--- config.mk ---
export PLATFORM = ihp-sg13g2
export DESIGN_NAME = risc16_uart_tx_flat
export DESIGN_NICKNAME = d
export VERILOG_FILES = /design/src/rtl/risc16_uart_tx_pkg.sv /design/src/rtl/risc16_uart_tx_if.sv /design/src/rtl/risc16_uart_tx_sync_fifo.sv /design/src/rtl/risc16_uart_tx.sv /design/src/flat_wrapper.sv
export SDC_FILE = /design/constraint.sdc
export NUM_CORES = 1
export LEC_CHECK = 0
export BUFFER_PORTS_ARGS = -buffer_cell sg13g2_buf_2
export CAP_MARGIN = 15
export CORE_UTILIZATION = 53
export DETAILED_ROUTE_END_ITERATION = 10
export MAX_ROUTING_LAYER = Metal4
export PLACE_DENSITY = 0.78
export SETUP_SLACK_MARGIN = 0.02
export SLEW_MARGIN = 0
export SYNTH_ARGS = -nofsm -noshare
export SYNTH_HDL_FRONTEND = slang
export SYNTH_SLANG_ARGS = --single-unit
--- constraint.sdc ---
create_clock -name clk -period 1.63 [get_ports clk]
set_clock_uncertainty 0.15 [all_clocks]
set_input_delay 0.0815 -clock clk [delete_from_list [all_inputs] [get_ports clk]]
set_output_delay 0.0815 -clock clk [all_outputs]
set_load 0.1 [all_outputs]
--- src/rtl/risc16_uart_tx_pkg.sv ---
// ============================================================================
//  Module   : risc16_mmio_pkg
//  Brief    : Shared register offsets, status bit indices and the UART
//             transmitter state type for the risc16 MMIO UART slice.
//  Revision : 1.0  initial release
// ============================================================================
`default_nettype none

package risc16_mmio_pkg;

  // Register offsets, indexed by daddr[2:1]
  localparam logic [1:0] OFF_TXDATA  = 2'd0;
  localparam logic [1:0] OFF_STATUS  = 2'd1;
  localparam logic [1:0] OFF_DIVISOR = 2'd2;

  // STATUS register bit positions
  localparam int ST_FULL    = 0;
  localparam int ST_EMPTY   = 1;
  localparam int ST_BUSY    = 2;
  localparam int ST_OVF     = 3;
  localparam int ST_CNT_LSB = 8;

  typedef enum logic [1:0] {
    IDLE  = 2'd0,
    START = 2'd1,
    DATA  = 2'd2,
    STOP  = 2'd3
  } uart_state_t;

endpackage

`default_nettype wire

--- src/rtl/risc16_uart_tx_if.sv ---
// ============================================================================
//  Module   : risc16_uart_tx_if
//  Brief    : risc16 data-bus signals seen by a memory-mapped peripheral.
//             master = core side, slave = peripheral side.
//  Revision : 1.0  initial release
// ============================================================================
`default_nettype none

interface risc16_uart_tx_if;

  logic [15:0] daddr;
  logic [15:0] ddout;
  logic        doe;
  logic        dwe0;
  logic        dwe1;
  logic [15:0] rdata;
  logic        hit;

  modport master (
    output daddr, ddout, doe, dwe0, dwe1,
    input  rdata, hit
  );

  modport slave (
    input  daddr, ddout, doe, dwe0, dwe1,
    output rdata, hit
  );

endinterface

`default_nettype wire

--- src/rtl/risc16_uart_tx_sync_fifo.sv ---
// ============================================================================
//  Module   : sync_fifo
//  Brief    : Single-clock FIFO with first-word-fall-through output.
//             A push while full is dropped even if a pop happens in the
//             same cycle; a pop while empty is ignored.
//  Revision : 1.0  initial release
// ============================================================================
`default_nettype none

module sync_fifo #(
  parameter int WIDTH = 8,
  parameter int DEPTH = 4
) (
  input  wire logic                   clk,
  input  wire logic                   rst,
  input  wire logic                   push_i,
  input  wire logic                   pop_i,
  input  wire logic [WIDTH-1:0]       din_i,
  output logic      [WIDTH-1:0]       dout_o,
  output logic                        full_o,
  output logic                        empty_o,
  output logic      [$clog2(DEPTH):0] count_o
);

  localparam int AW = $clog2(DEPTH);
  localparam int CW = AW + 1;

  logic [WIDTH-1:0] mem_q [DEPTH];
  logic [AW-1:0]    wr_q;
  logic [AW-1:0]    rd_q;
  logic [CW-1:0]    cnt_q;
  logic             w_push_ok;
  logic             w_pop_ok;

  assign full_o    = (cnt_q == CW'(DEPTH));
  assign empty_o   = (cnt_q == '0);
  assign count_o   = cnt_q;
  assign dout_o    = mem_q[rd_q];
  assign w_push_ok = push_i & ~full_o;
  assign w_pop_ok  = pop_i & ~empty_o;

  // Storage array; contents need no reset since count gates visibility
  always_ff @(posedge clk) begin
    if (w_push_ok) begin
      mem_q[wr_q] <= din_i;
    end
  end

  // Pointers wrap naturally because DEPTH is a power of two
  always_ff @(posedge clk) begin
    if (rst) begin
      wr_q  <= '0;
      rd_q  <= '0;
      cnt_q <= '0;
    end else begin
      if (w_push_ok) wr_q <= wr_q + AW'(1);
      if (w_pop_ok)  rd_q <= rd_q + AW'(1);
      cnt_q <= cnt_q + CW'(w_push_ok) - CW'(w_pop_ok);
    end
  end

endmodule

`default_nettype wire

--- src/rtl/risc16_uart_tx.sv ---
// ============================================================================
//  Module   : risc16_uart_tx
//  Brief    : Memory-mapped 8N1 UART transmitter on the risc16 data bus.
//             Register decode, TX FIFO, baud divisor and bit-level FSM.
//  Revision : 1.0  initial release
// ============================================================================
`default_nettype none

module risc16_uart_tx
  import risc16_mmio_pkg::*;
#(
  parameter logic [15:0] BASE    = 16'hFF00,
  parameter int          DEPTH   = 4,
  parameter logic [15:0] DIV_RST = 16'd433
) (
  input  wire logic          clk,
  input  wire logic          rst,
  risc16_uart_tx_if.slave    bus,
  output logic               txd,
  output logic               tx_busy
);

  localparam int CW = $clog2(DEPTH) + 1;

  logic [1:0]    w_off;
  logic          w_hit;
  logic          w_push;
  logic          w_pop;
  logic          w_full;
  logic          w_empty;
  logic [7:0]    w_head;
  logic [CW-1:0] w_count;
  logic          w_ovf_set;
  logic          w_ovf_clr;
  logic [15:0]   w_status;
  logic [15:0]   w_rdata;
  logic          w_unused;

  logic [15:0]   divisor_q;
  logic          ovf_q;
  uart_state_t   state_q;
  logic          txd_q;
  logic [7:0]    shift_q;
  logic [2:0]    bit_q;
  logic [15:0]   baud_q;

  // Address decode: 8-byte window, word offset from daddr[2:1]
  assign w_off     = bus.daddr[2:1];
  assign w_hit     = (bus.daddr[15:3] == BASE[15:3]);
  assign w_push    = w_hit & (w_off == OFF_TXDATA) & bus.dwe1;
  assign w_pop     = (state_q == IDLE) & ~w_empty;
  assign w_ovf_set = w_push & w_full;
  assign w_ovf_clr = w_hit & (w_off == OFF_STATUS) & bus.dwe1 & bus.ddout[ST_OVF];
  assign w_unused  = bus.daddr[0];

  sync_fifo #(
    .WIDTH (8),
    .DEPTH (DEPTH)
  ) u_fifo (
    .clk     (clk),
    .rst     (rst),
    .push_i  (w_push),
    .pop_i   (w_pop),
    .din_i   (bus.ddout[7:0]),
    .dout_o  (w_head),
    .full_o  (w_full),
    .empty_o (w_empty),
    .count_o (w_count)
  );

  // STATUS word assembly and combinational read mux
  always_comb begin
    w_status                       = '0;
    w_status[ST_FULL]              = w_full;
    w_status[ST_EMPTY]             = w_empty;
    w_status[ST_BUSY]              = (state_q != IDLE);
    w_status[ST_OVF]               = ovf_q;
    w_status[ST_CNT_LSB +: 4]      = 4'(w_count);
    w_rdata                        = '0;
    if (w_hit && bus.doe) begin
      case (w_off)
        OFF_STATUS:  w_rdata = w_status;
        OFF_DIVISOR: w_rdata = divisor_q;
        default:     w_rdata = '0;
      endcase
    end
  end

  assign bus.rdata = w_rdata;
  assign bus.hit   = w_hit;
  assign txd       = txd_q;
  assign tx_busy   = (state_q != IDLE) | ~w_empty;

  // Control registers: sticky overflow (set beats clear) and byte-lane divisor
  always_ff @(posedge clk) begin
    if (rst) begin
      ovf_q     <= 1'b0;
      divisor_q <= DIV_RST;
    end else begin
      ovf_q <= w_ovf_set | (ovf_q & ~w_ovf_clr);
      if (w_hit && (w_off == OFF_DIVISOR) && bus.dwe0) divisor_q[15:8] <= bus.ddout[15:8];
      if (w_hit && (w_off == OFF_DIVISOR) && bus.dwe1) divisor_q[7:0]  <= bus.ddout[7:0];
    end
  end

  // Bit-level serialiser; the baud counter reloads from DIVISOR at each bit start
  always_ff @(posedge clk) begin
    if (rst) begin
      state_q <= IDLE;
      txd_q   <= 1'b1;
      shift_q <= '0;
      bit_q   <= '0;
      baud_q  <= '0;
    end else begin
      case (state_q)
        IDLE: begin
          txd_q <= 1'b1;
          if (!w_empty) begin
            shift_q <= w_head;
            baud_q  <= divisor_q;
            txd_q   <= 1'b0;
            state_q <= START;
          end
        end
        START: begin
          if (baud_q == 16'd0) begin
            baud_q  <= divisor_q;
            bit_q   <= 3'd0;
            txd_q   <= shift_q[0];
            state_q <= DATA;
          end else begin
            baud_q <= baud_q - 16'd1;
          end
        end
        DATA: begin
          if (baud_q == 16'd0) begin
            baud_q <= divisor_q;
            if (bit_q == 3'd7) begin
              txd_q   <= 1'b1;
              state_q <= STOP;
            end else begin
              bit_q   <= bit_q + 3'd1;
              shift_q <= {1'b0, shift_q[7:1]};
              txd_q   <= shift_q[1];
            end
          end else begin
            baud_q <= baud_q - 16'd1;
          end
        end
        STOP: begin
          txd_q <= 1'b1;
          if (baud_q == 16'd0) begin
            state_q <= IDLE;
          end else begin
            baud_q <= baud_q - 16'd1;
          end
        end
        default: begin
          state_q <= IDLE;
          txd_q   <= 1'b1;
        end
      endcase
    end
  end

endmodule

`default_nettype wire

--- src/flat_wrapper.sv ---
// flat-port wrapper written by rule: the top's interface ports become plain ports
module risc16_uart_tx_flat import risc16_mmio_pkg::*;
#(
  parameter logic [15:0] BASE    = 16'hFF00,
  parameter int          DEPTH   = 4,
  parameter logic [15:0] DIV_RST = 16'd433
)
  (clk, rst, txd, tx_busy, bus_daddr, bus_ddout, bus_doe, bus_dwe0, bus_dwe1, bus_rdata, bus_hit);
  risc16_uart_tx_if bus_i ();
  input  wire logic clk;
  input  wire logic rst;
  output logic txd;
  output logic tx_busy;
  input wire logic [$bits(bus_i.daddr)-1:0] bus_daddr;
  input wire logic [$bits(bus_i.ddout)-1:0] bus_ddout;
  input wire logic [$bits(bus_i.doe)-1:0] bus_doe;
  input wire logic [$bits(bus_i.dwe0)-1:0] bus_dwe0;
  input wire logic [$bits(bus_i.dwe1)-1:0] bus_dwe1;
  output wire logic [$bits(bus_i.rdata)-1:0] bus_rdata;
  output wire logic [$bits(bus_i.hit)-1:0] bus_hit;
  assign bus_i.daddr = bus_daddr;
  assign bus_i.ddout = bus_ddout;
  assign bus_i.doe = bus_doe;
  assign bus_i.dwe0 = bus_dwe0;
  assign bus_i.dwe1 = bus_dwe1;
  assign bus_rdata = bus_i.rdata;
  assign bus_hit = bus_i.hit;
  risc16_uart_tx #(.BASE(BASE), .DEPTH(DEPTH), .DIV_RST(DIV_RST)) u_core (.clk(clk), .rst(rst), .bus(bus_i), .txd(txd), .tx_busy(tx_busy));
endmodule
**Word-level counts from Yosys, hierarchy flattened**

Memories as Yosys holds them, arrays and structs flattened. A register that Yosys moved wholly into a read port is not among the register bits.
Cells that the tools add are included.

- Input bits: 37
- Memories kept: 1
- Word-level logic and storage cells: 94
- Output and inout port bits: 19
- Bits in writable memories: 32
- Flip-flop bits (word level): 54

Memory list:

| memory | depth | bits a word | read ports | clocked after Yosys merged registers in | write ports | RTL line | source |
|---|---|---|---|---|---|---|---|
| u_core.u_fifo.mem_q | 4 | 8 | 1 | 1 | 1 | risc16_uart_tx_sync_fifo.sv:28 | `logic [WIDTH-1:0] mem_q [DEPTH];` |

- Eq/ne operators: 15
- Bitwise operators: 15
- Add/subtract/negate cells: 6
- Reduce and logical (&&, ||, !) cells: 17
- Mux-type cells: 29

Operators by type and width:

| cell | number |
|---|---|
| 16-bit two-way mux | 4 |
| 16-bit case mux with 3 select lines | 1 |
| 16-bit case mux with 2 select lines | 1 |
| 8-bit two-way mux | 3 |
| 16-bit logical NOT | 1 |
| 8-bit case mux with 2 select lines | 1 |
| 16-bit by 1-bit subtractor with 16-bit output, second input constant | 1 |
| 2-bit two-way mux | 7 |
| 13-bit equality test, second input constant | 1 |
| 1-bit AND | 10 |
| 3-bit two-way mux | 3 |
| 2-bit by 1-bit != test with 1-bit output, second input constant | 4 |
| 2-bit case mux with 4 select lines | 1 |
| 4-bit AND reduction | 2 |
| 2-bit equality test, second input constant | 3 |
| 3-bit equality test, second input constant | 2 |
| 1-bit two-way mux | 6 |
| 2-bit != test, second input constant | 3 |
| 3-bit case mux with 2 select lines | 1 |
| 2-bit nonzero test | 3 |
| 5-bit AND reduction | 1 |
| 2-bit by 1-bit adder with 2-bit output, second input constant | 2 |
| 2-bit by 1-bit equality test with 1-bit output, second input constant | 2 |
| 1-bit logical AND | 4 |
| 10 further kinds | 15 |

**Depth between registers and ports, before layout**

Gate-level depths: netlist of the first run.

- Depth in word-level cells: 7
- Mapped depth: 10
- Gate-level depth less buffers: 7

**Modules after synthesis**

Synthesis of the first run repeated with hierarchy kept, for this count alone.

- Cell total of the unflattened synthesis: 494
- Area total of the unflattened synthesis: 8793.8 sq um

By module, submodules not included:

| module | area an instance (sq um) | times used | cells an instance | sequential area each (sq um) |
|---|---|---|---|---|
| risc16_uart_tx | 5333.8 | 1 | 359 | 2302.5 |
| sync_fifo | 3460.1 | 1 | 135 | 2008.5 |

**Least setup slack after synthesis of the first run**

Ideal clock, no wire load.

- Path kind: input-to-output
- Start point: in bus_daddr[7]
- End point: out bus_rdata[0]
- Cell stages on the path: 4
- Data arrival time: 2174 ps
- Path buffers: 0
- Setup slack: -775 ps
- Data required time: 1398 ps
- Cell sequence: or4_1 -> nor4_2 -> nand2_1 -> nor2_1

- Cells in the longest elaborated chain, start to end: 3

Ends and longest elaborated chain:

| what | RTL line | source |
|---|---|---|
| from (decl) | flat_wrapper.sv:14 | `input wire logic [$bits(bus_i.daddr)-1:0] bus_daddr;` |
| 13-bit equality test | risc16_uart_tx.sv:49 | `assign w_hit = (bus.daddr[15:3] == BASE[15:3]);` |
| via bus_hit | flat_wrapper.sv:20 | `output wire logic [$bits(bus_i.hit)-1:0] bus_hit;` |
| 1-bit logical AND | risc16_uart_tx.sv:80 | `if (w_hit && bus.doe) begin` |
| 16-bit two-way mux | risc16_uart_tx.sv:80 |  |
| to (decl) | flat_wrapper.sv:19 | `output wire logic [$bits(bus_i.rdata)-1:0] bus_rdata;` |

The timed path passes the listed nets, and every way through them passes these cells.

**Worst setup path in the final report of the first run**

- Start point: reg u_core.baud_q[12]
- End point: reg u_core.baud_q[2]

- Cells in the longest elaborated chain, start to end: 3
- Elaborated cells between the ends (all ways): 5
- Those cells by class: eq/ne: 1; mux: 2; reduce/logical: 2

Ends and longest elaborated chain:

| what | RTL line | source |
|---|---|---|
| from (decl) | risc16_uart_tx.sv:45 | `logic [15:0] baud_q;` |
| from (signal assigned) | risc16_uart_tx.sv:120 | `baud_q <= divisor_q;` |
| from (signal assigned) | risc16_uart_tx.sv:127 | `baud_q <= divisor_q;` |
| from (signal assigned) | risc16_uart_tx.sv:132 | `baud_q <= baud_q - 16'd1;` |
| 16-bit logical NOT * | risc16_uart_tx.sv:126, risc16_uart_tx.sv:136, risc16_uart_tx.sv:152 |  |
| 16-bit two-way mux / 2-bit != test (equally long branches) | -- |  |
| 16-bit case mux with 3 select lines / 2-bit AND reduction (equally long branches) | -- |  |

Every way passes the cells marked *; elsewhere a longest branch is shown, timed or not.
A chain may end at the register's enable or synchronous reset.

==> results of run 1 <==
where the power goes:
part | internal (W) | switching (W)
Clock | 0.000755 | 0.000569
Sequential | 0.00290 | 0.0000000613
Combinational | 0.0000563 | 0.0000691
final timing paths:
path / start / to / slack [ps] / cells after the start
hold / removal: bus_daddr[2] / u_core.u_fifo.wr_q[0] / 20 / 5
hold reg to reg: u_core.shift_q[4] / u_core.shift_q[4] / 160 / 2
setup / recovery: u_core.baud_q[12] / u_core.baud_q[2] / 40 / 8
setup reg to reg: u_core.baud_q[12] / u_core.baud_q[2] / 40 / 8
state kept, by name, indices dropped and copies added (netlist names), named ones only:
register and count:
u_core.u_fifo.rd_q 2, u_core.txd 1, u_core.u_fifo.wr_q 2, u_core.shift_q 8, u_core.ovf_q 1, u_core.baud_q 16, u_core.divisor_q 16, u_core.state_q 2
u_core.bit_q 3, u_core.u_fifo.count_o 3, u_core.u_fifo.mem_q 32
critical path: cells and delay by family (launching register included):
family,cells,cell delay (ps)
AND/OR/NAND/NOR,4,570
buffers and inverters,3,400
flip-flops,1,210
AO/OA/AOI/OAI,1,130
synthesized netlist by cell type (2+ instances only):
cell / number
nand4_1: 6
a21oi_1: 41
nand2b_1: 10
xor2_1: 3
dfrbpq_1: 88
buf_1: 18
nand3b_1: 4
nor3_1: 20
a21o_1: 9
and3_1: 2
nand2_2: 2
or4_1: 3
o21ai_1: 24
a221oi_1: 4
nand3_1: 21
or2_1: 9
xnor2_1: 3
buf_2: 12
nor4_1: 7
or3_1: 3
mux2_1: 49
nor4_2: 4
nor2_1: 53
nor3_2: 3
and2_1: 15
buf_4: 3
and4_1: 2
nor2_2: 2
nor2b_1: 8
mux4_1: 8
inv_1: 14
a22oi_1: 14
nand2_1: 35
per-stage QoR:
stage	cells	area (µm²)	worst slack, ps	setup TNS, ps
floorplan	592	9660	-496	-28020
global placement	664	10500	42.7	0
detailed placement	664	10500	-24.3	-34.7
CTS	724	11500	34.4	0
global route	738	11700	-16.2	-39.6
finish	738	11700	41.9	0
layout make-up:
cell class / count / area [µm²] / area share
repair buffers: 156 / 1950 / 0.167
tie cells: 88 / 639 / 0.0546
clock inverters: 8 / 43.5 / 0.00373
inverters: 14 / 78.0 / 0.00668
clock buffers: 17 / 392 / 0.0335
flip-flops and latches: 88 / 4330 / 0.370
multi-input cells: 367 / 4260 / 0.365
kinds of logic after synthesis:
kind of cell,count (synthesis),synth area share
buffers and inverters,49,0.0482
other,1,0.000817
AND/OR/NAND/NOR,210,0.215
XOR/XNOR,6,0.00980
flip-flops,88,0.485
AO/OA/AOI/OAI,93,0.104
multiplexers,58,0.137
layer usage:
layer | vias up | track usage | part of all wire
Metal1 | 2235 | - | -
Metal2 | 2045 | 0.239 | 0.50
Metal3 | 194 | 0.149 | 0.44
Metal4 | 0 | 0.00220 | 0.053
Metal5 | - | - | 0
repair_timing:
action	in CTS	in global routing
hold endpoints to repair	63	0
endpoints found under the setup margin	17	18
gates resized for setup	1	20
setup buffers	1	14
hold buffers	34	0
pin swaps	1	8
==> summary.md, run 1 <==
After synthesis, the netlist uses 39 different library cells. After detailed routing, the total wire length is 18,500 µm. The residual overflow from global routing is 0. Traced cell by cell, the critical path runs through nor4_2 -> nand4_1 -> buf_2 -> o21ai_1 -> buf_4 -> buf_1 -> nor3_1 -> nor4_2. The remaining number of nets flagged by the antenna check after routing came out at 0.

The run gives 696 as the number of fill cells. The flow ran to the end, but the final reports show violations. Max-cap violations in this run came to 0. The logs give 33 for the number of standard-cell rows in the floorplan and 0.132 for the global-route total usage across every layer.

The gate count after technology mapping was 505. In this run the cell area of the synthesized design comes to 0.00889 mm². The number of warnings issued by yosys is 1. For the number of pins with negative max-slew slack in the final report, the log shows 0. Before antenna repair, the detailed router went through 5 iterations. Clock slew at the register clock pins of the worst setup and hold paths: 40 ps. CTS saw 88 sinks. The tightest slew margin relative to the limit was 0.838; the horizontal extent of the die was 164 µm.

The depth of the CTS H-tree was 4; the y dimension of the die was 164 µm. The tools report the TritonCTS buffer count as 17. The ratio of final minimum period to clock period was 0.974; the worst voltage drop across the vdd grid was 5370 µV. The library cell used most frequently in the layout, excluding fill and tap cells, is tiehi. The proportion of netlist area held by the largest area contributor is 0.485, and the clock insertion delay at the later pin of the skew report is 330 ps. The largest single stage delay on the critical path is 230 ps. The sequential area share after synthesis was 0.485. The initial antenna violation count is 0. In the synthesized netlist the dominant register cell turns out to be dfrbpq_1. The worst hold path belongs to the class in2reg. For the Metal2 wire length, the log shows 9330 µm. The maximum number of pins on one net before global-route repair was 17. The final layout contains 769 nets.

The tools report the I/O pin total as 56. Setup violations remaining at the end of the flow were counted as 0. The mean area per synthesized cell was 17.6 µm². Final core utilization: 0.726. In the layout the commonest cells are 88 x tiehi, 80 x dfrbpq_1, 57 x buf_2, 53 x buf_1, 49 x mux2_1. Start-to-end type of the worst setup path: reg2reg.

Number of synthesized register bits: 88. The first global-routing pass estimated 29,200 µm of wire. The Metal4 layer wire length in the routed design came out at 980 µm. The run gives 630 MHz as the fmax. Ranked by total cell area, the synthesized netlist is headed by dfrbpq_1 49%, mux2_1 10%, nor2_1 4.3%.

Summed over all cells, the static leakage comes to 366 nW. At the worst endpoint, the required time is 1670 ps. The most numerous cell type found on the critical path is nor4_2. The tap cell count is 0.

Routability-driven placement finished with a final weighted congestion of 0.759. The logs give 0 for the count of final hold-check violations and 13,400 µm for the detailed-placement wirelength estimate. From synthesis to final layout, the design area changed by 31.5%.

Number of max-fanout violations in the final report: 1. The routed layout has 4,474 vias. The share of post-route cells with drive strength above 1 is 0.191, and the number of global-route vias before repair is 4,486. The worst setup path is launched from a flop. For the pin with the worst max-slew slack, the measured transition is 407 ps.

The routed length on Metal3 is 8180 µm. Critical path capture point type: a flop. Starting density of the core: 0.552.

The final reports fail on max-fanout violations. Port buffering added 54 buffers. The most area-hungry cell type in the Yosys netlist is dfrbpq_1. The overall die area was 0.0271 mm²; the ratio of total power to cell area was 372 mW/mm². Setup repair after global routing could not meet its margin everywhere. The tools report the critical path data arrival time as 1630 ps. The repair_antennas step left the layout with diodes totalling 0.

In the routed design, unresolved DRC markers number 0. No sink is reached through more buffers than the 2 on the longest clock path. The floorplan step defined a core boundary enclosing 0.0161 mm². The tools report the root buffer cell as buf_4.

In the routed layout, each cell is associated on average with a via count of 6.06. The DRC marker count from the first detailed-route iteration was 280; the wire length per cell after detailed routing was 25.0 µm. Cell with the largest stage delay on the worst path: nor4_2.

The total power is 0.00435 W, and the final worst hold slack is 22.5 ps. The time the worst path needs with I/O delays and setup works out to 1590 ps. TritonCTS built the clock tree.

Of all nets on the critical path, the largest fanout is 8.
No activity file was read; power rests on OpenSTA's default activity.
==> run 2: changes to the inputs <==
--- a/config.mk
+++ b/config.mk
@@ -8,8 +8,10 @@
 export BUFFER_PORTS_ARGS = -buffer_cell sg13g2_buf_2
 export CAP_MARGIN = 15
-export CORE_UTILIZATION = 53
+export CELL_PAD_IN_SITES_DETAIL_PLACEMENT = 2
+export CELL_PAD_IN_SITES_GLOBAL_PLACEMENT = 2
+export CORE_UTILIZATION = 36
 export DETAILED_ROUTE_END_ITERATION = 10
 export MAX_ROUTING_LAYER = Metal4
-export PLACE_DENSITY = 0.78
+export PLACE_DENSITY_LB_ADDON = 0.1
 export SETUP_SLACK_MARGIN = 0.02
 export SLEW_MARGIN = 0
--- a/constraint.sdc
+++ b/constraint.sdc
@@ -3,3 +3,3 @@
 set_input_delay 0.0815 -clock clk [delete_from_list [all_inputs] [get_ports clk]]
 set_output_delay 0.0815 -clock clk [all_outputs]
-set_load 0.1 [all_outputs]
+set_load 0.02 [all_outputs]
==> run 2 against run 1 <==
Compared with the run above: the flow finishes with violations (max-fanout violations, negative setup slack); final area is 2.6% higher; clock-buffer cell count stayed put; non-clock buffer count is 21 higher; sequential share of layout area is 0.97 points lower; flip-flop and latch count stayed put; die area is 36% higher; first-iteration DRC count is 36% lower; combinational power hardly changed; sequential power hardly changed; global-route usage is 1.8 points lower; via count is 2.4% lower; power is 20% higher; largest power group unchanged.
==> summary.md, run 2 (same netlist as run 1, synthesis figures left out) <==
The fmax was 587 MHz (was 630 MHz). The ratio of final minimum period to clock period came out at 1.05 (was 0.974). The Metal2 wire length came out at 12,200 µm (was 9330 µm). Remaining number of nets flagged by the antenna check after routing: 0 (unchanged).

The antenna diode count came out at 0 (unchanged). The required time at the endpoint of the critical path was 1660 ps (was 1670 ps). The register ranked first by flip-flop count is u_core.u_fifo.mem_q (unchanged). The tightest slew margin relative to the limit was 0.869 (was 0.838); the number of max-fanout violations in the final report was 1 (unchanged). For the critical path data arrival time, the log shows 1740 ps (was 1630 ps). Type of element launching the critical path: a flop (unchanged).

The horizontal extent of the die was 192 µm (was 164 µm); the wire length per cell after detailed routing was 29.5 µm (was 25.0 µm). The tools report the TritonCTS buffer count as 17 (unchanged). The y dimension of the die was 192 µm (was 164 µm); the area overhead of the layout relative to synthesis was 34.9% (was 31.5%). Number of pins with negative max-slew slack in the final report: 0 (unchanged). The clock slew at the register clock pins of the worst setup and hold paths was 30 ps (was 40 ps). Most frequent standard cell in the layout excluding fill and tap cells: tiehi (unchanged). The share of post-route cells with drive strength above 1 works out to 0.199 (was 0.191). The run finished, with violations left.

The ratio of total power to cell area was 437 mW/mm² (was 372 mW/mm²). For the worst setup slack for register-to-register paths, the log shows -70 ps (was 40 ps). The final worst hold slack was 36.4 ps (was 22.5 ps); the clock insertion delay at the later pin of the skew report was 300 ps (was 330 ps). Violated checks: max-fanout violations, negative setup slack (was max-fanout violations). The logs give 0 (unchanged) for the count of max-cap constraint violations and 179 (was 280) for the DRC marker count from the first detailed-route iteration.

The time the worst path needs with I/O delays and setup was 1700 ps (was 1590 ps). The via-per-instance ratio was 5.75 (was 6.06). For the overall die area, the log shows 0.0369 mm² (was 0.0271 mm²). The iteration count of the initial detailed-routing pass was 4 (was 5); the number of standard-cell rows in the floorplan was 41 (was 33). The launch point of the critical path was u_core.baud_q[0] (was u_core.baud_q[12]). The start-to-end type of the worst setup path is reg2reg (unchanged). Class of the most critical hold timing path: in2reg (unchanged).

First-pass GRT wire length: 34,300 µm (was 29,200 µm). The total number of vias came out at 4,367 (was 4,474). The tools report the worst voltage drop across the vdd grid as 9310 µV (was 5370 µV). Leading registers by flop count: u_core.u_fifo.mem_q x32, u_core.baud_q x16, u_core.divisor_q x16 (unchanged).

The final core utilization is 0.494 (was 0.726). The tools report the tap cell count as 0 (unchanged). The logs give 0 (unchanged) for the residual overflow from global routing and -74.6 ps (was 41.9 ps) for the smallest setup slack after layout. The number of flip-flops under the largest register name was 32 (unchanged). The logs give 16,200 µm (was 13,400 µm) for the detailed-placement wirelength estimate and 5 (was 0) for the final number of setup-violating endpoints.

The logs give 0.114 (was 0.132) for the global-route total usage across every layer and 0.0243 mm² (was 0.0161 mm²) for the core box area. The logs give 88 (unchanged) for the clock sink total and 0.725 (was 0.759) for the placer congestion estimate. Setup repair after global routing could not meet its margin everywhere. The number of global-route vias before repair came out at 4,902 (was 4,486).

Most frequent cells in the layout: 88 x tiehi, 82 x dfrbpq_1, 67 x buf_2, 67 x buf_1, 49 x mux2_1 (was 88 x tiehi, 80 x dfrbpq_1, 57 x buf_2, 53 x buf_1, 49 x mux2_1). The routed length on Metal3 is 9830 µm (was 8180 µm). The depth of the worst register-to-register path is 8 (unchanged), and the number of input and output port buffers inserted is 54 (unchanged). The tools report the count of nets after finishing as 790 (was 769). Biggest fanout along the worst timing path: 3 (was 8).

The sum of routed wire length over all layers is 22,400 µm (was 18,500 µm). TritonCTS built the clock tree. The total power is 0.00524 W (was 0.00435 W), and the count of unresolved DRC violations after routing is 0 (unchanged). The root buffer cell is buf_8 (was buf_4). The initial antenna violation count was 0 (unchanged). The leakage power came out at 831 nW (was 366 nW). The tools report the count of final hold-check violations as 0 (unchanged).

Destination of the critical timing path: u_core.baud_q[13] (was u_core.baud_q[2]). The I/O pin total came out at 56 (unchanged). The logs give 0.366 (was 0.552) for the starting density of the core and 4 (unchanged) for the depth of the CTS H-tree. The number of buffers on the longest clock path came out at 2 (unchanged). The Metal4 layer wire length in the routed design is 357 µm (was 980 µm). The launching point of the worst reg2reg path is u_core.baud_q[0] (was u_core.baud_q[12]). Critical path capture point type: a flop (unchanged). The endpoint of the most critical register-to-register path was u_core.baud_q[13] (was u_core.baud_q[2]).

The transition time of the tightest slew-check pin came out at 328 ps (was 407 ps). The run gives 17 (unchanged) as the maximum number of pins on one net before global-route repair.
==> run 2: cell types whose count changed in the layout (fill, tap and decap cells not counted), moves of 3 or more <==
cell and change:
nand2_2 -3, dlygate4sd3_1 -6, nor3_1 -5, and2_2 -9, buf_16 +6, and2_1 +9, buf_2 +10, nand2_1 +3
buf_1 +14, buf_4 +3, nor3_2 +5, buf_8 -6
==> run 2: critical path, stage by stage, from the launching register on <==
cell	delay [ps]
dfrbpq_2	190
nor4_2	220
buf_2	160
buf_8	80
nand3_1	140
nor3_2	160
nand3b_1	110
a221oi_1	230
a21o_1	160
==> run 2: where the power goes <==
part	switching (W)	total [W]	internal, W
combinational	0.0000715	0.000129	0.0000577
clock	0.000720	0.00220	0.00148
sequential	0.0000000606	0.00290	0.00290
==> run 2: final cells by class <==
cell class              count  area (µm²)
tie cells                  88         639
clock buffers              17         749
repair buffers            177        1860
fillers                  1499       12300
multi-input cells         367        4300
inverters                  14        78.0
flip-flops and latches     88        4320
clock inverters             8        43.5
==> run 2: routing by layer <==
layer   track usage  part of all wire
Metal4            0             0.016
Metal5            -                 0
Metal3        0.133              0.44
Metal2        0.202              0.55
==> run 2: repair_timing <==
action,4_1_cts,5_1_grt
setup buffers,6,19
endpoints found under the hold margin,55,0
resized for setup,2,58
setup endpoints to repair,6,35
pin swaps,3,40
gates cloned,0,0
hold buffers,28,0
==> run 2: how the worst min path moves through the flow <==
| stage | from | end | slack (ps) | cells after the start |
|---|---|---|---|---|
| CTS | bus_daddr[9] | u_core.ovf_q | 30 | 6 |
| floorplan | bus_ddout[1] | u_core.divisor_q[1] | 40 | 2 |
| detailed placement | bus_ddout[9] | u_core.divisor_q[9] | 110 | 3 |
| global route | bus_daddr[9] | u_core.ovf_q | 50 | 6 |
| finish | bus_daddr[9] | u_core.ovf_q | 40 | 6 |
| global placement | bus_ddout[9] | u_core.divisor_q[9] | 110 | 3 |
==> run 2: stage by stage <==
stage	worst slack, ps	std cells	TNS (ps)	cell area, µm²
global route	-138	759	-1620	12000
detailed placement	-29.8	683	-31.6	10200
finish	-74.6	759	-165	12000
global placement	24.3	683	0	10200
CTS	16.1	742	0	11600
floorplan	37.0	592	0	9520
==> run 3: changes to the inputs <==
Settings changed: CAP_MARGIN 15 to default, CELL_PAD_IN_SITES_DETAIL_PLACEMENT 2 to 0.
==> run 3 against run 2 <==
Compared with the run above: the flow finishes with violations (max-fanout violations); sequential power about the same; combinational power down 5%; power down 0.35%; cell count down 0.13%; first-iteration DRC count up 3.4%; critical path depth unchanged; register-to-register slack better by 80 ps; sequential share of layout area up 0.55 points; non-clock buffer count down 1; worst setup slack better by 81 ps; clock-buffer cell count unchanged; critical endpoint unchanged; largest power group unchanged; highest routed layer unchanged.
==> summary.md, run 3 (same netlist as run 1, synthesis figures left out) <==
The flow ran to the end, but the final reports show violations. Violated checks: max-fanout violations (was max-fanout violations, negative setup slack). The tap cell count came out at 0 (unchanged). The type of element launching the critical path was a flop (unchanged).

The tools report the total number of vias as 4,172 (was 4,367). The required time at the endpoint of the critical path was 1660 ps (about the same); the count of final hold-check violations was 0 (unchanged). The delay of the slowest cell on the worst path came out at 240 ps (was 230 ps). The proportion of total power due to net switching came out at 0.148 (was 0.151). The clock insertion delay at the later pin of the skew report was 310 ps (was 300 ps); the count of unresolved DRC violations after routing was 0 (unchanged). The number of flip-flops under the largest register name is 32 (unchanged). The starting density of the core is 0.366 (unchanged), and the clock sink total is 88 (unchanged). The wire length per cell after detailed routing is 25.2 µm (was 29.5 µm). Launch point of the critical path: u_core.baud_q[0] (unchanged). The run gives 41 (unchanged) as the number of standard-cell rows in the floorplan.

Leading registers by flop count: u_core.u_fifo.mem_q x32, u_core.baud_q x16, u_core.divisor_q x16 (unchanged). The transition time of the tightest slew-check pin is 320 ps (was 328 ps). The placement-stage worst setup slack was -12.9 ps (was -29.8 ps); the first-pass GRT wire length was 29,700 µm (was 34,300 µm). The run gives 17 (unchanged) as the TritonCTS buffer count. Register ranked first by flip-flop count: u_core.u_fifo.mem_q (unchanged). The tools report the fmax as 616 MHz (was 587 MHz).

Number of max-fanout violations in the final report: 1 (unchanged). The tightest slew margin relative to the limit was 0.872 (was 0.869); the critical path data arrival time was 1650 ps (was 1740 ps). The run gives 0 (unchanged) as the remaining number of nets flagged by the antenna check after routing.

The share of power burned in the clock network is 0.420 (was 0.421). The run gives 848 nW (was 831 nW) as the leakage power. The placer congestion estimate was 0.725 (unchanged); the horizontal extent of the die was 192 µm (unchanged). The count of max-cap constraint violations was 0 (unchanged).

The post-route cell area was 0.0118 mm² (was 0.0120 mm²); the ratio of total power to cell area was 442 mW/mm² (was 437 mW/mm²). The launching point of the worst reg2reg path is u_core.baud_q[0] (unchanged). The I/O pin total came out at 56 (unchanged). The residual overflow from global routing was 0 (unchanged). CP Cell Sequence: nor4_2 -> buf_1 -> buf_2 -> nand3_1 -> nor3_2 -> nand3b_1 -> a221oi_1 -> a21o_1 (was nor4_2 -> buf_2 -> buf_8 -> nand3_1 -> nor3_2 -> nand3b_1 -> a221oi_1 -> a21o_1). The number of buffers on the longest clock path is 2 (unchanged), and the clock slew at the register clock pins of the worst setup and hold paths is 30 ps (about the same). The area overhead of the layout relative to synthesis is 32.7% (was 34.9%), and the initial antenna violation count is 0 (unchanged). The overall die area was 0.0369 mm² (unchanged); the ratio of final minimum period to clock period was 0.996 (was 1.05). The logs give 4 (unchanged) for the iteration count of the initial detailed-routing pass and 0 (unchanged) for the number of pins with negative max-slew slack in the final report.

The switching power is 0.000774 W (was 0.000792 W), and the biggest fanout along the worst timing path is 4 (was 3). Share of post-route cells with drive strength above 1: 0.165 (was 0.199). Most frequent cells in the layout: 88 x tiehi, 86 x dfrbpq_1, 71 x buf_2, 68 x buf_1, 51 x nor2_1 (was 88 x tiehi, 82 x dfrbpq_1, 67 x buf_2, 67 x buf_1, 49 x mux2_1).

The run gives 0.556 (was 0.554) as the sequential cell fraction of total power. The via-per-instance ratio is 5.50 (was 5.75). The cell with the largest stage delay on the worst path was nor4_2 (was a221oi_1). The run gives 4 (unchanged) as the depth of the CTS H-tree. The worst hold path startpoint was bus_daddr[9] (unchanged). TritonCTS built the clock tree. The tools report the critical path capture point type as a flop (unchanged). The detailed-placement wirelength estimate is 14,400 µm (was 16,200 µm).

Y dimension of the die: 192 µm (unchanged). The final number of setup-violating endpoints is 0 (was 5), and the final worst hold slack is 26.7 ps (was 36.4 ps). The run gives 185 (was 179) as the DRC marker count from the first detailed-route iteration.

The tools report the root buffer cell as buf_8 (unchanged). Sum of routed wire length over all layers: 19,100 µm (was 22,400 µm). The core box area was 0.0243 mm² (unchanged); the number of input and output port buffers inserted was 54 (unchanged). The tools report the number of global-route vias before repair as 4,463 (was 4,902).

The most frequent standard cell in the layout excluding fill and tap cells is tiehi (unchanged). Internal power consumption: 0.00444 W (about the same). The smallest setup slack after layout is 6.33 ps (was -74.6 ps). The tools report the maximum number of pins on one net before global-route repair as 17 (unchanged). The start-to-end type of the worst setup path is reg2reg (unchanged).

The worst voltage drop across the vdd grid was 6040 µV (was 9310 µV). The time the worst path needs with I/O delays and setup came out at 1620 ps (was 1700 ps). The share of power burned in combinational logic was 0.024 (was 0.025).

The run gives 0.0995 (was 0.114) as the global-route total usage across every layer. The count of nets after finishing came out at 789 (was 790). Setup repair after global routing could not meet its margin everywhere. The class of the most critical hold timing path is in2reg (unchanged). The logs give 0 (unchanged) for the antenna diode count and 0.0102 mm² (unchanged) for the cell area reported after detailed placement.
run 3: worst max-delay path, delay by kind of cell (launching register included):
kind            cells  cell delay (ps)
flops               1              190
compound gates      2              360
buf+inv             2              210
simple gates        4              610
run 3: path summary, 6_finish.rpt:
| check | slack [ps] | endpoint | depth (start not counted) |
|---|---|---|---|
| setup / recovery | 6 | u_core.baud_q[13] | 8 |
| setup reg to reg | 6 | u_core.baud_q[13] | 8 |
| hold / removal | 30 | u_core.ovf_q | 6 |
| hold reg to reg | 160 | u_core.ovf_q | 2 |
run 3: what timing repair did:
action / in CTS / in global routing
setup buffers: 12 / 12
gates resized for setup: 1 / 25
hold buffers: 29 / 0
hold endpoints to repair: 55 / 0
pin swaps: 1 / 19
gates cloned: 0 / 0
endpoints found under the setup margin: 2 / 37
run 3: power by group through the flow:
stage                     Clock [W]  Sequential, W  Combinational, W
after floorplan                   0        0.00293         0.0000431
after global placement            0        0.00293         0.0000885
after detailed placement          0        0.00293         0.0000897
after CTS                   0.00223        0.00290          0.000120
after global routing        0.00232        0.00290          0.000137
final                       0.00219        0.00290          0.000123
run 3: metal layers:
| layer | GRT usage | wire [µm] |
|---|---|---|
| Metal2 | 0.167 | 9800 |
| Metal3 | 0.125 | 8980 |
| Metal5 | - | 0 |
| Metal4 | 0 | 306 |
run 3: stage by stage:
stage | utilization | power [W] | TNS, ps | instances
after CTS | 0.479 | 0.00525 | 0 | 749
final | 0.486 | 0.00522 | 0 | 758
after detailed placement | 0.422 | 0.00302 | -58.2 | 683
after global placement | 0.422 | 0.00302 | 0 | 683
after floorplan | - | 0.00297 | 0 | 592
after global routing | 0.486 | 0.00536 | -981 | 758
run 3: area by class of cell:
cell class	count	area, µm²
inverter	14	81.6
multi-input combinational	367	4210
tie	88	639
clock inverter	8	43.5
fill	1431	12500
clock buffer	17	749
sequential	88	4310
timing repair buffer	176	1750
